## src/rtl/multiplicador_sat_param.sv

```systemverilog
// Sequential shift-and-add WIDTH x WIDTH multiplier with result saturated to WIDTH bits.
// Latency WIDTH+1 edges from the START edge to Pronto; START is ignored while Ocupado is high.
// MULT_SAT_SIGNED_EN selects two's-complement operands and signed saturation.
module multiplicador_sat_param #(
    parameter int WIDTH = 8
) (
    input  logic             CLOCK,
    input  logic             RESET,
    input  logic             START,
    input  logic [WIDTH-1:0] A,
    input  logic [WIDTH-1:0] B,
    output logic [WIDTH-1:0] Resultado,
    output logic             Overflow,
    output logic             Pronto,
    output logic             Ocupado
);
    localparam int CONT_W = $clog2(WIDTH + 1);

    typedef enum logic [1:0] {IDLE, CALC, DONE} state_t;

    state_t                 state, state_nxt;
    logic                   accept;
    logic                   last_iter;
    logic [WIDTH-1:0]       mcand_q;
    logic [WIDTH-1:0]       mplier_q;
    logic [2*WIDTH-1:0]     acc_q;
    logic [CONT_W-1:0]      cnt_q;
    logic [WIDTH-1:0]       sat_res;
    logic                   sat_ovf;
`ifdef MULT_SAT_SIGNED_EN
    logic                   neg_q;
`endif

    assign last_iter = (cnt_q == CONT_W'(WIDTH));
    assign Ocupado   = (state == CALC);

    always_ff @(posedge CLOCK or posedge RESET) begin
        if (RESET) state <= IDLE;
        else       state <= state_nxt;
    end

    always_comb begin
        state_nxt = state;
        accept    = 1'b0;
        case (state)
            IDLE, DONE: begin
                if (START) begin
                    accept    = 1'b1;
                    state_nxt = CALC;
                end
            end
            CALC:    if (last_iter) state_nxt = DONE;
            default: state_nxt = IDLE;
        endcase
    end

`ifdef MULT_SAT_SIGNED_EN
    // Accumulator holds |A|*|B|; the sign is reapplied only when loading the outputs.
    logic [WIDTH-1:0] pos_max, neg_min;
    assign pos_max = {1'b0, {(WIDTH-1){1'b1}}};
    assign neg_min = {1'b1, {(WIDTH-1){1'b0}}};

    always_comb begin
        sat_res = acc_q[WIDTH-1:0];
        sat_ovf = 1'b0;
        if (neg_q && (acc_q != '0)) begin
            if (acc_q > {{WIDTH{1'b0}}, neg_min}) begin
                sat_res = neg_min;
                sat_ovf = 1'b1;
            end else begin
                sat_res = -acc_q[WIDTH-1:0];
            end
        end else if (acc_q > {{WIDTH{1'b0}}, pos_max}) begin
            sat_res = pos_max;
            sat_ovf = 1'b1;
        end
    end
`else
    always_comb begin
        sat_res = acc_q[WIDTH-1:0];
        sat_ovf = 1'b0;
        if (acc_q[2*WIDTH-1:WIDTH] != '0) begin
            sat_res = '1;
            sat_ovf = 1'b1;
        end
    end
`endif

    always_ff @(posedge CLOCK or posedge RESET) begin
        if (RESET) begin
            mcand_q   <= '0;
            mplier_q  <= '0;
            acc_q     <= '0;
            cnt_q     <= '0;
            Resultado <= '0;
            Overflow  <= 1'b0;
            Pronto    <= 1'b0;
`ifdef MULT_SAT_SIGNED_EN
            neg_q     <= 1'b0;
`endif
        end else if (accept) begin
`ifdef MULT_SAT_SIGNED_EN
            mcand_q   <= A[WIDTH-1] ? -A : A;
            mplier_q  <= B[WIDTH-1] ? -B : B;
            neg_q     <= A[WIDTH-1] ^ B[WIDTH-1];
`else
            mcand_q   <= A;
            mplier_q  <= B;
`endif
            acc_q     <= '0;
            cnt_q     <= '0;
            Resultado <= '0;
            Overflow  <= 1'b0;
            Pronto    <= 1'b0;
        end else if (state == CALC) begin
            if (last_iter) begin
                Resultado <= sat_res;
                Overflow  <= sat_ovf;
                Pronto    <= 1'b1;
            end else begin
                // Full 2*WIDTH add: the partial sum never exceeds the final product.
                if (mplier_q[0])
                    acc_q <= acc_q + ({{WIDTH{1'b0}}, mcand_q} << cnt_q);
                mplier_q <= mplier_q >> 1;
                cnt_q    <= cnt_q + CONT_W'(1);
            end
        end
    end
endmodule
```

## config.mk

```make
export PLATFORM = ihp-sg13g2
export DESIGN_NAME = multiplicador_sat_param
export DESIGN_NICKNAME = d
export VERILOG_FILES = /design/src/rtl/multiplicador_sat_param.sv
export SDC_FILE = /design/constraint.sdc
export NUM_CORES = 1
export LEC_CHECK = 0
export ABC_AREA = 1
export BUFFER_PORTS_ARGS = -buffer_cell sg13g2_buf_2
export CORE_MARGIN = 25
export CORE_UTILIZATION = 56
export DETAILED_ROUTE_END_ITERATION = 12
export GPL_ROUTABILITY_DRIVEN = 0
export GPL_TIMING_DRIVEN = 0
export HOLD_SLACK_MARGIN = 0.15
export PLACE_DENSITY_LB_ADDON = 0.05
export SYNTH_ARGS = -nofsm -noshare
export SYNTH_HDL_FRONTEND = slang
export SYNTH_SLANG_ARGS = --single-unit
export TNS_END_PERCENT = 20
```

## constraint.sdc

```tcl
create_clock -name CLOCK -period 2.15 [get_ports CLOCK]
set_input_delay 0 -clock CLOCK [delete_from_list [all_inputs] [get_ports CLOCK]]
set_output_delay 0 -clock CLOCK [all_outputs]
set_load 0.05 [all_outputs]
```

# Word-level counts from Yosys, hierarchy flattened
# Cells that the tools add are included.
totals:
  register_bits: 48
  input_bits: 19
  output_inout_bits: 11
  word_cells: 53
classes:
  n_addsub: 2
  n_eq_ne: 6
  shifts: 1
  mux: 26
  reduce_logical: 10
ops:
  columns: ["cell", "count"]
  rows:
  - ["two-way mux 16 bit", 4]
  - ["two-way mux 8 bit", 7]
  - ["adder 16 bit", 1]
  - ["<< shifter 8 x 4 -> 16 bit", 1]
  - ["two-way mux 4 bit", 3]
  - ["two-way mux 1 bit", 9]
  - ["nonzero test 8 bit", 1]
  - ["AND reduction 2 bit", 3]
  - ["nonzero test 2 bit", 3]
  - ["adder 4 x 1 -> 4 bit (second input constant)", 1]
  - ["equality test 4 bit (second input constant)", 1]
  - ["two-way mux 2 bit", 2]
  - ["inequality test 2 bit (second input constant)", 2]
  - ["one-hot mux 2 bit (2 select lines)", 1]
  - ["AND reduction 3 bit", 1]
  - ["equality test 2 x 1 -> 1 bit (second input constant)", 1]
  - ["equality test 2 bit (second input constant)", 1]
  - ["zero test 2 bit", 1]
  - ["inequality test 2 x 1 -> 1 bit (second input constant)", 1]
  - ["OR reduction 2 bit", 1]

# Depth between registers and ports, before layout
# Gate-level depths: netlist of run 1.
logic_depth:
  depth_word: 6
  ltp_mapped: 26
  mapped_depth_nobuf: 25

# Worst setup path before layout of run 1
# OpenSTA, ideal clock, no wires.
synth_timing:
  path_type: "reg-to-reg"
  start: "register cnt_q[0]"
  end: "register acc_q[14]"
  setup_time_ps: 118
  t_arrival_ps: 1781
  required_ps: 2032
  slack_ps: 251
  path_stages_with_launch: 23
  n_path_buf: 1
  cell_sequence: "dfrbpq_1 -> buf_8 -> nor3_2 -> nand2_1 -> nor2b_2 -> a21oi_2 -> o21ai_1 -> nand2_2 -> nand2_2 -> nand2_2 -> nand2_2 -> nand3_1 -> nand3_1 -> nand3_1 -> nand2_1 -> nand3b_1 -> nand2_1 -> nand3_1 -> nand2_2 -> nand2_2 -> nand2b_2 -> nand3_1 -> nand2_1"
synth_via:
  elab_chain_cells: 6
synth_rtl:
  columns: ["element", "line_no", "text"]
  rows:
  - ["start, declared", "27", "logic [CONT_W-1:0] cnt_q;"]
  - ["start signal, assigned", "125", "cnt_q <= cnt_q + CONT_W'(1);"]
  - ["<< shifter 8 x 4 -> 16 bit", "123", "acc_q <= acc_q + ({{WIDTH{1'b0}}, mcand_q} << cnt_q);"]
  - ["adder 16 bit", "123", null]
  - ["two-way mux 16 bit", "122", "if (mplier_q[0])"]
  - ["two-way mux 16 bit", "116", "if (last_iter) begin"]
  - ["two-way mux 16 bit", "115", "end else if (state == CALC) begin"]
  - ["two-way mux 16 bit", "101", "end else if (accept) begin"]
  - ["end signal, assigned", "123", null]
  - ["end, declared", "26", "logic [2*WIDTH-1:0] acc_q;"]
# Parallel ways exist; a longest one is shown, timed or not. The select of a mux whose other input is x is not followed.
# A chain may end at the register's enable or synchronous reset.

# Worst setup path in the final report of run 1
layout_timing:
  start: "register cnt_q[3]"
  end: "register acc_q[14]"
# Same word-level chain as after synthesis.

==> results.yml, run 1 <==
finish:
  fillers: 388
  area_growth_pct: 32.0
  nNetsFinal: 590
  fin_area_um2: 7040
  stdcell_count: 569
  mostFrequentLayoutCell: "buf_1"
  final_cell_mix: "buf_1 (98), nand2_1 (62), buf_2 (47)"
  diodes: 0
  drive_gt1_share_pct: 19.0
worst_setup_path:
  cp-start-kind: "register"
  r2r_end: "acc_q[14]$_DFFE_PP0P_"
  reg2reg_setup_slack_ns: -0.13
  endpoint_kind: "register"
  required_ns: 2.27
  crit_path_max_fanout: 8
  reg2regPathDepth: 24
  regToRegStartpoint: "cnt_q[3]$_DFFE_PP0P_"
  cp.arrival_ns: 2.39
  path_class: "register to register"
route:
  wl_per_cell_um: 22.8
  finalWirelength_um: 13000
  drt-initial-drc-count: 329
  route.metal4.wl_um: 1120
  drtPass1Iterations: 5
  ant_nets: 0
  via_per_inst: 6.11
  route.detailed.drc: 0
  wl_metal3_um: 5230
  via_count: 3479
  drt-metal2-wl_um: 6590
timing:
  final_max_slew_viol_count: 0
  clock.fmax_mhz: 439
  setup_viol: 7
  min_period_ns: 2.28
  finalSetupTns_ns: -0.658
  worstMarginPinSlew_ns: 0.280
  slew_headroom_pct: 88.8
  hold_viol: 0
  fin_crit_sh_pct: 106
  finClkSkew_ns: 0.00660
  fin_ws_ns: -0.127
  rsz0062_at_grt: "true"
  drv_fanout: 0
die:
  die-area_um2: 21800
  die_w_um: 148
  die_h_um: 148
  rows: 25
  taps: 0
  core_um2: 9160
  start_util_pct: 58.2
  io_pins: 30
global_route:
  grt_max_degree: 9
  grt_pass1_wl_um: 20800
  grt_pass1_vias: 3369
  antenna_found_initial: 0
  grt_overflow: 0
  track_usage_pct: 8.41
synth:
  syn_avg_cell_area_um2: 13.3
  yosysSeqAreaShare_pct: 44.1
  yosys_warnings: 1
  synth_cells: 400
  netlist_area_um2: 5340
  synth-seq-cells: 48
  synth.distinct_cells: 31
  syn-num-nets: 419
power:
  pwr_density_cell_nw_per_um2: 697
  power_leakage_nw: 184
  peakVddDrop_uv: 15300
clock_tree:
  worstSkewPairLatency_ns: 0.24
  cts.sinks: 48
  cts.htree.levels: 3
  cts_tree: "built"
  clkTransAtPathRegs_ns: 0.05
  cts_buffer_depth: 2
  numCtsBuffers: 9
  cts-root-buf: "buf_4"
run:
  maxCapViolCount: 0
run_status:
  status: "finished with violations"
  violations: "negative setup slack"
placed_design:
  port_buffers: 29
  dpl-instance-area_um2: 5760
  post-dp-hpwl_um: 8060
  dp.cells: 451
  dpl_worst_slack_ns: -0.308
min_path:
  worstHoldPathType: "input port to async pin"
## where the power goes
group / internal, mW / switching, mW
registers: 1.73 / 0.165
logic: 1.09 / 1.57
clock network: 0.154 / 0.199
total: 2.97 / 1.93
## worst max-delay path by stage
stage                     slack [ns]                  from                     to  depth (start not counted)
final                          -0.13  cnt_q[3]$_DFFE_PP0P_  acc_q[14]$_DFFE_PP0P_                         24
after global placement         -0.03  cnt_q[3]$_DFFE_PP0P_  acc_q[12]$_DFFE_PP0P_                         13
after global routing           -0.32  cnt_q[3]$_DFFE_PP0P_  acc_q[15]$_DFFE_PP0P_                         26
after detailed placement       -0.31  cnt_q[3]$_DFFE_PP0P_  acc_q[10]$_DFFE_PP0P_                         16
after CTS                      0.001  cnt_q[0]$_DFFE_PP0P_  acc_q[14]$_DFFE_PP0P_                         25
after floorplan                 0.25  cnt_q[0]$_DFFE_PP0P_  acc_q[14]$_DFFE_PP0P_                         22
## flip-flops by register name, summed over array words and instances (netlist names)
register and cells:
state 2, mplier_q 8, mcand_q 8, Pronto 1, Resultado 8, acc_q 16, Overflow 1, cnt_q 4
## per-layer routing
layer | part of all wire, % | GRT usage (%) | vias up
Metal4 | 8.6 | 0.824 | 6
Metal1 | - | - | 1691
Metal3 | 40 | 11.8 | 213
Metal2 | 51 | 22.3 | 1569
Metal5 | 0.13 | 0 | -
## cell usage after synthesis
master | n | share of area, %
nand2b_1 | 9 | 1.5
buf_2 | 1 | 0.17
or2_1 | 1 | 0.17
nand3b_1 | 4 | 0.95
buf_1 | 5 | 0.68
nor2_1 | 45 | 6.1
xnor2_1 | 1 | 0.27
dfrbpq_1 | 48 | 44
and2_1 | 2 | 0.34
nand2_2 | 10 | 2.0
nor2_2 | 1 | 0.20
nor2b_1 | 9 | 1.5
nor3_2 | 1 | 0.31
a21oi_1 | 27 | 4.6
buf_8 | 2 | 0.88
inv_1 | 49 | 5.0
o21ai_1 | 46 | 7.8
a221oi_1 | 2 | 0.54
nand2_1 | 72 | 9.8
inv_2 | 2 | 0.27
a21oi_2 | 1 | 0.27
nor4_1 | 3 | 0.61
mux2_1 | 6 | 2.0
nor2b_2 | 1 | 0.24
a21o_1 | 4 | 0.95
nor3_1 | 11 | 1.9
nand4_1 | 1 | 0.20
a22oi_1 | 6 | 1.2
nand2b_2 | 1 | 0.27
nand3_1 | 28 | 4.8
buf_4 | 1 | 0.27
## cell type report
| type | instances | area, um2 | area share, % |
|---|---|---|---|
| inverters | 51 | 287 | 4.07 |
| flip-flops and latches | 48 | 2360 | 33.5 |
| multi-input cells | 292 | 2680 | 38.1 |
| repair buffers | 161 | 1500 | 21.3 |
| plain buffers | 8 | 83.5 | 1.19 |
| clock buffers | 9 | 131 | 1.86 |
## critical path, cell delays in order (launching register included)
cell and delay, ns:
dfrbpq_2 0.21, buf_16 0.08, nor2_2 0.09, nand3_1 0.18, nor2_2 0.11, a21oi_2 0.06, o21ai_1 0.13, buf_2 0.11
nand2_2 0.07, nand2_2 0.05, nand2_2 0.06, nand2_2 0.04, nand3_1 0.09, buf_4 0.11, nand3_1 0.05, nand3_1 0.11
nand2_1 0.07, nand3b_1 0.11, nand2_1 0.06, nand3_1 0.12, nand2_2 0.06, nand2_2 0.05, nand2b_2 0.03, nand3_1 0.06
nand2_1 0.05
## timing repair
| item | CTS | global route |
|---|---|---|
| pin swaps | 8 | 13 |
| hold buffers | 17 | 0 |
| setup buffers | 93 | 15 |
| endpoints found under the setup margin | 16 | 14 |
| cloned | 0 | 0 |
| resized for setup | 21 | 36 |
| hold endpoints to repair | 18 | 0 |
## cells by family after synthesis
group                  Yosys count  synth area share [%]
AO/OA/AOI/OAI                   86                  15.4
AND/OR/NAND/NOR                199                  30.9
flip-flops                      48                  44.1
buffers and inverters           60                  7.28
XOR/XNOR                         1                 0.272
multiplexers                     6                  2.04
## metrics by stage
step,power [mW],hold slack (ns),util (%)
floorplan,3.40,0.0855,-
global placement,3.82,0.157,61.1
detailed placement,3.92,0.165,62.9
CTS,4.65,0.234,75.5
global route,5.25,0.252,76.9
finish,4.91,0.226,76.9
Power figures use the tool's default switching activity.
==> inputs of run 2 (changes only) <==
--- a/config.mk
+++ b/config.mk
@@ -13,7 +13,7 @@
 export GPL_ROUTABILITY_DRIVEN = 0
 export GPL_TIMING_DRIVEN = 0
 export HOLD_SLACK_MARGIN = 0.15
-export PLACE_DENSITY_LB_ADDON = 0.05
+export PLACE_DENSITY = 0.86
 export SYNTH_ARGS = -nofsm -noshare
 export SYNTH_HDL_FRONTEND = slang
 export SYNTH_SLANG_ARGS = --single-unit
==> run 2 against run 1 <==
  * The flow still finishes with violations (negative setup slack)
  * Final area decreased by 6.4%
  * Core utilization decreased by 4.9 points
  * Largest power group unchanged
  * Total power decreased by 4.0%
==> results.yml, run 2 (same netlist as run 1, synthesis figures left out) <==
timing:
  drv_fanout: 0
  hold_viol: 0
  min_period_ns: 2.22
  slew_headroom_pct: 85.6
  fin_crit_sh_pct: 103
  finClkSkew_ns: 0.0145
  worstMarginPinSlew_ns: 0.362
  fin_ws_ns: -0.0735
  clock.fmax_mhz: 450
  setup_viol: 3
  final_max_slew_viol_count: 0
  rsz0062_at_grt: "true"
  whs_ns: 0.175
global_route:
  antenna_found_initial: 0
  grt_max_degree: 9
  grt_overflow: 0
  track_usage_pct: 7.29
  gr-usage-metal3_pct: 9.73
  metal4_usage_pct: 0.317
  grt_pass1_wl_um: 18200
  grt-busiest-layer: "Metal2"
  use_metal2_pct: 20.5
  grt_pass1_vias: 2954
die:
  start_util_pct: 58.2
  core_um2: 9160
  io_pins: 30
  die_w_um: 148
  die-area_um2: 21800
  taps: 0
  rows: 25
  die_h_um: 148
finish:
  area_growth_pct: 23.5
  top_register: "acc_q"
  drive_gt1_share_pct: 18.6
  diodes: 0
  fillers: 406
  nNetsFinal: 531
  final_cell_mix: "nand2_1 (58), buf_1 (55), inv_1 (46), o21ai_1 (46), dfrbpq_1 (44)"
  fin_util_pct: 71.9
  largest_register_ffs: 16
  mostFrequentLayoutCell: "nand2_1"
route:
  route.detailed.drc: 0
  via_per_inst: 6.28
  finalWirelength_um: 12500
  drtPass1Iterations: 5
  wl_per_cell_um: 24.5
  drt-initial-drc-count: 346
  ant_nets: 0
  via_count: 3201
worst_setup_path:
  endpoint_kind: "register"
  required_ns: 2.28
  crit_path_max_fanout: 5
  cp.arrival_ns: 2.35
  cp-start-kind: "register"
  path_class: "register to register"
min_path:
  worstHoldPathType: "input port to async pin"
clock_tree:
  cts.htree.levels: 3
  cts.sinks: 48
  cts_buffer_depth: 2
  clkTransAtPathRegs_ns: 0.06
  cts_tree: "built"
  worstSkewPairLatency_ns: 0.24
  numCtsBuffers: 9
  cts-root-buf: "buf_4"
run:
  maxCapViolCount: 0
power:
  pwr_density_cell_nw_per_um2: 715
  power_leakage_nw: 209
  peakVddDrop_uv: 6260
placed_design:
  post-dp-hpwl_um: 8260
  port_buffers: 29
run_status:
  status: "finished with violations"
  violations: "negative setup slack"
==> run 2: metal layers <==
metal   up-vias  wire length [um]
Metal5        -                39
Metal4        7              1220
Metal3      204              4670
Metal2     1420              6580
Metal1     1570                 -
==> run 2: what timing repair did <==
item | 4_1_cts | 5_1_grt
pin swaps | 5 | 12
setup buffers | 11 | 23
gates resized for setup | 14 | 32
hold buffers | 17 | 0
endpoints found under the hold margin | 18 | 0
setup endpoints to repair | 12 | 11
==> run 2: worst max-delay path, cell delays in order (launching register included) <==
cell,delay [ns]
dfrbpq_2,0.22
buf_8,0.09
buf_16,0.07
nor3_2,0.14
nand2_2,0.10
nor2b_2,0.07
a21oi_2,0.09
o21ai_1,0.16
nand2_2,0.09
nand2_2,0.04
nand2_2,0.06
nand2_2,0.04
nand3_1,0.12
nand2_1,0.07
nand2_2,0.06
nand2_2,0.04
nand3_1,0.10
nand2_2,0.05
nand3_1,0.12
nand2_1,0.08
nand2_2,0.07
nand2_2,0.05
nand2_2,0.05
nand2_2,0.03
nand3_1,0.06
nand2_1,0.05
==> run 2: cell type report <==
type / instances / area (um2) / share of cell area (%)
Timing Repair Buffer: 102 / 1040 / 15.7
Multi-Input combinational cell: 292 / 2690 / 40.8
Buffer: 8 / 83.5 / 1.27
Clock buffer: 9 / 131 / 1.98
Inverter: 51 / 290 / 4.40
Sequential cell: 48 / 2360 / 35.8
==> run 2: through the flow <==
step / cells / setup TNS (ns) / setup WS, ns / power, mW / area (um2)
floorplan: 400 / 0 / 0.251 / 3.40 / 5340
global placement: 429 / 0 / 0.0193 / 3.79 / 5600
detailed placement: 451 / -2.48 / -0.279 / 3.92 / 5760
CTS: 488 / 0 / 0.00412 / 4.36 / 6290
global route: 510 / -0.782 / -0.223 / 5.02 / 6590
finish: 510 / -0.156 / -0.0735 / 4.71 / 6590
==> run 2: report_power, final <==
part           internal (mW)  switching [mW]  total [mW]
clock network          0.154           0.196       0.350
registers               1.73           0.173        1.91
logic                  0.952            1.50        2.45
total                   2.84            1.87        4.71
==> run 2: worst paths after layout <==
check	from	end	slack, ns	depth (start not counted)
max	cnt_q[0]$_DFFE_PP0P_	acc_q[15]$_DFFE_PP0P_	-0.07	25
max in group asynchronous	RESET	mplier_q[4]$_DFFE_PP0P_	1.55	4
min	RESET	acc_q[6]$_DFFE_PP0P_	0.18	3
min in group CLOCK	START	acc_q[0]$_DFFE_PP0P_	0.29	3
min reg2reg	Overflow$_DFFE_PP0P_	Overflow$_DFFE_PP0P_	0.29	2
max reg2reg	cnt_q[0]$_DFFE_PP0P_	acc_q[15]$_DFFE_PP0P_	-0.07	25
==> inputs of run 3 (changes only) <==
--- a/config.mk
+++ b/config.mk
@@ -14,6 +14,7 @@
 export GPL_TIMING_DRIVEN = 0
 export HOLD_SLACK_MARGIN = 0.15
 export PLACE_DENSITY = 0.86
+export REMOVE_ABC_BUFFERS = 1
 export SYNTH_ARGS = -nofsm -noshare
 export SYNTH_HDL_FRONTEND = slang
 export SYNTH_SLANG_ARGS = --single-unit
==> run 3 against run 2 <==
  * The flow still finishes with violations (negative setup slack)
  * Via count increased by 24%
  * Clock skew decreased by 0.0013 ns
  * First-iteration DRC count increased by 60%
  * Combinational power increased by 25%
  * Flip-flop and latch count unchanged
  * Core utilization increased by 7.8 points
  * Fmax decreased by 10%
  * Die area unchanged
  * Routed wire length increased by 31%
  * Critical path depth increased by 2
  * Critical path type unchanged
  * Largest cell class unchanged
==> results.yml, run 3 (same netlist as run 1, synthesis figures left out) <==
worst_setup_path:
  crit_path_max_fanout: 6
  path_class: "register to register"
  cp-start-kind: "register"
  crit_top_cell: "nand2_2"
  cp.arrival_ns: 2.60
  endpoint_kind: "register"
  slowest_stage: "dfrbpq_2"
  cpPeakStageDelay_ns: 0.21
  reg2regPathDepth: 27
  required_ns: 2.27
clock_tree:
  cts.htree.levels: 3
  numCtsBuffers: 9
  cts.sinks: 48
  clkTransAtPathRegs_ns: 0.05
  cts_tree: "built"
  worstSkewPairLatency_ns: 0.24
  cts-root-buf: "buf_4"
  cts_buffer_depth: 2
timing:
  setup_viol: 13
  worstMarginPinSlew_ns: 0.304
  finClkSkew_ns: 0.0132
  fin_ws_ns: -0.330
  rsz0062_at_grt: "true"
  hold_viol: 0
  min_period_ns: 2.48
  clock.fmax_mhz: 403
  slew_headroom_pct: 87.9
  final_max_slew_viol_count: 0
  fin_crit_sh_pct: 115
  drv_fanout: 0
die:
  taps: 0
  core_um2: 9160
  die-area_um2: 21800
  die_h_um: 148
  io_pins: 30
  start_util_pct: 58.2
  rows: 25
  die_w_um: 148
finish:
  diodes: 0
  mostFrequentLayoutCell: "buf_1"
  top_register: "acc_q"
  regArea_um2: 2350
  area_growth_pct: 36.9
  drive_gt1_share_pct: 18.4
  final_cell_mix: "buf_1 (125), nand2_1 (63), buf_2 (55)"
  largest_register_ffs: 16
  multi_input_area_um2: 2680
  fillers: 318
  nNetsFinal: 625
global_route:
  grt_pass1_vias: 3559
  grt_max_degree: 9
  track_usage_pct: 9.79
  grt_overflow: 0
  grt_pass1_wl_um: 23700
  antenna_found_initial: 0
power:
  p_total_mw: 5.32
  peakVddDrop_uv: 11800
  pwr_density_cell_nw_per_um2: 728
  power_leakage_nw: 183
run_status:
  status: "finished with violations"
  violations: "negative setup slack"
placed_design:
  post-dp-hpwl_um: 8170
  port_buffers: 29
  dpl_worst_slack_ns: -0.368
route:
  ant_nets: 0
  drtPass1Iterations: 7
  drt-initial-drc-count: 555
  route.detailed.drc: 0
  via_count: 3966
  wl_per_cell_um: 27.1
  finalWirelength_um: 16400
  via_per_inst: 6.57
min_path:
  worstHoldPathType: "register to register"
  hold_depth: 2
run:
  maxCapViolCount: 0
-- run 3: cell type report --
type | count | area share, %
clock buffer | 9 | 1.79
inverter | 51 | 4.05
sequential | 48 | 32.2
multi-input combinational | 292 | 36.7
timing repair buffer | 204 | 25.3
-- run 3: what timing repair did --
action	in CTS	in global routing
setup buffers	113	35
endpoints found under the hold margin	19	0
endpoints found under the setup margin	12	14
gates resized for setup	29	38
pin swaps	9	17
hold buffers	18	0
-- run 3: critical path, delay by kind of cell, from the launching register on --
family	cells	cell delay, ns
and+or+nand+nor	20	1.50
buffers and inverters	5	0.41
AOI/OAI and AO/OA	2	0.24
DFF	1	0.21
-- run 3: path summary, 6_finish.rpt --
path | start | end | slack [ns]
min | Overflow$_DFFE_PP0P_ | Overflow$_DFFE_PP0P_ | 0.30
min in group asynchronous | RESET | mcand_q[7]$_DFFE_PP0P_ | 0.49
max reg2reg | cnt_q[0]$_DFFE_PP0P_ | acc_q[14]$_DFFE_PP0P_ | -0.33
min reg2reg | Overflow$_DFFE_PP0P_ | Overflow$_DFFE_PP0P_ | 0.30
max in group asynchronous | RESET | mcand_q[5]$_DFFE_PP0P_ | 1.06
max | cnt_q[0]$_DFFE_PP0P_ | acc_q[14]$_DFFE_PP0P_ | -0.33
-- run 3: per-stage QoR --
| step | cell area, um2 | setup TNS (ns) | util (%) | instances | hold slack [ns] |
|---|---|---|---|---|---|
| 2_1_floorplan | 5230 | 0 | - | 391 | 0.0855 |
| 3_3_place_gp | 5490 | -2.53 | 59.9 | 420 | 0.158 |
| 3_5_place_dp | 5700 | -3.43 | 62.2 | 449 | 0.163 |
| 4_1_cts | 7090 | -0.0238 | 77.4 | 589 | 0.283 |
| 5_1_grt | 7310 | -4.47 | 79.7 | 604 | 0.286 |
| 6_report | 7310 | -2.80 | 79.7 | 604 | 0.296 |
-- run 3: layer usage --
layer | global-route usage (%) | routed length [um] | vias up
Metal3 | 12.3 | 5850 | 429
Metal1 | - | - | 1766
Metal2 | 26.4 | 7500 | 1745
Metal5 | 0.164 | 194 | -
Metal4 | 2.32 | 2840 | 26
-- run 3: power breakdown --
group / internal [mW] / switching, mW
registers: 1.73 / 0.165
clock network: 0.154 / 0.206
logic: 1.21 / 1.85
total: 3.09 / 2.23
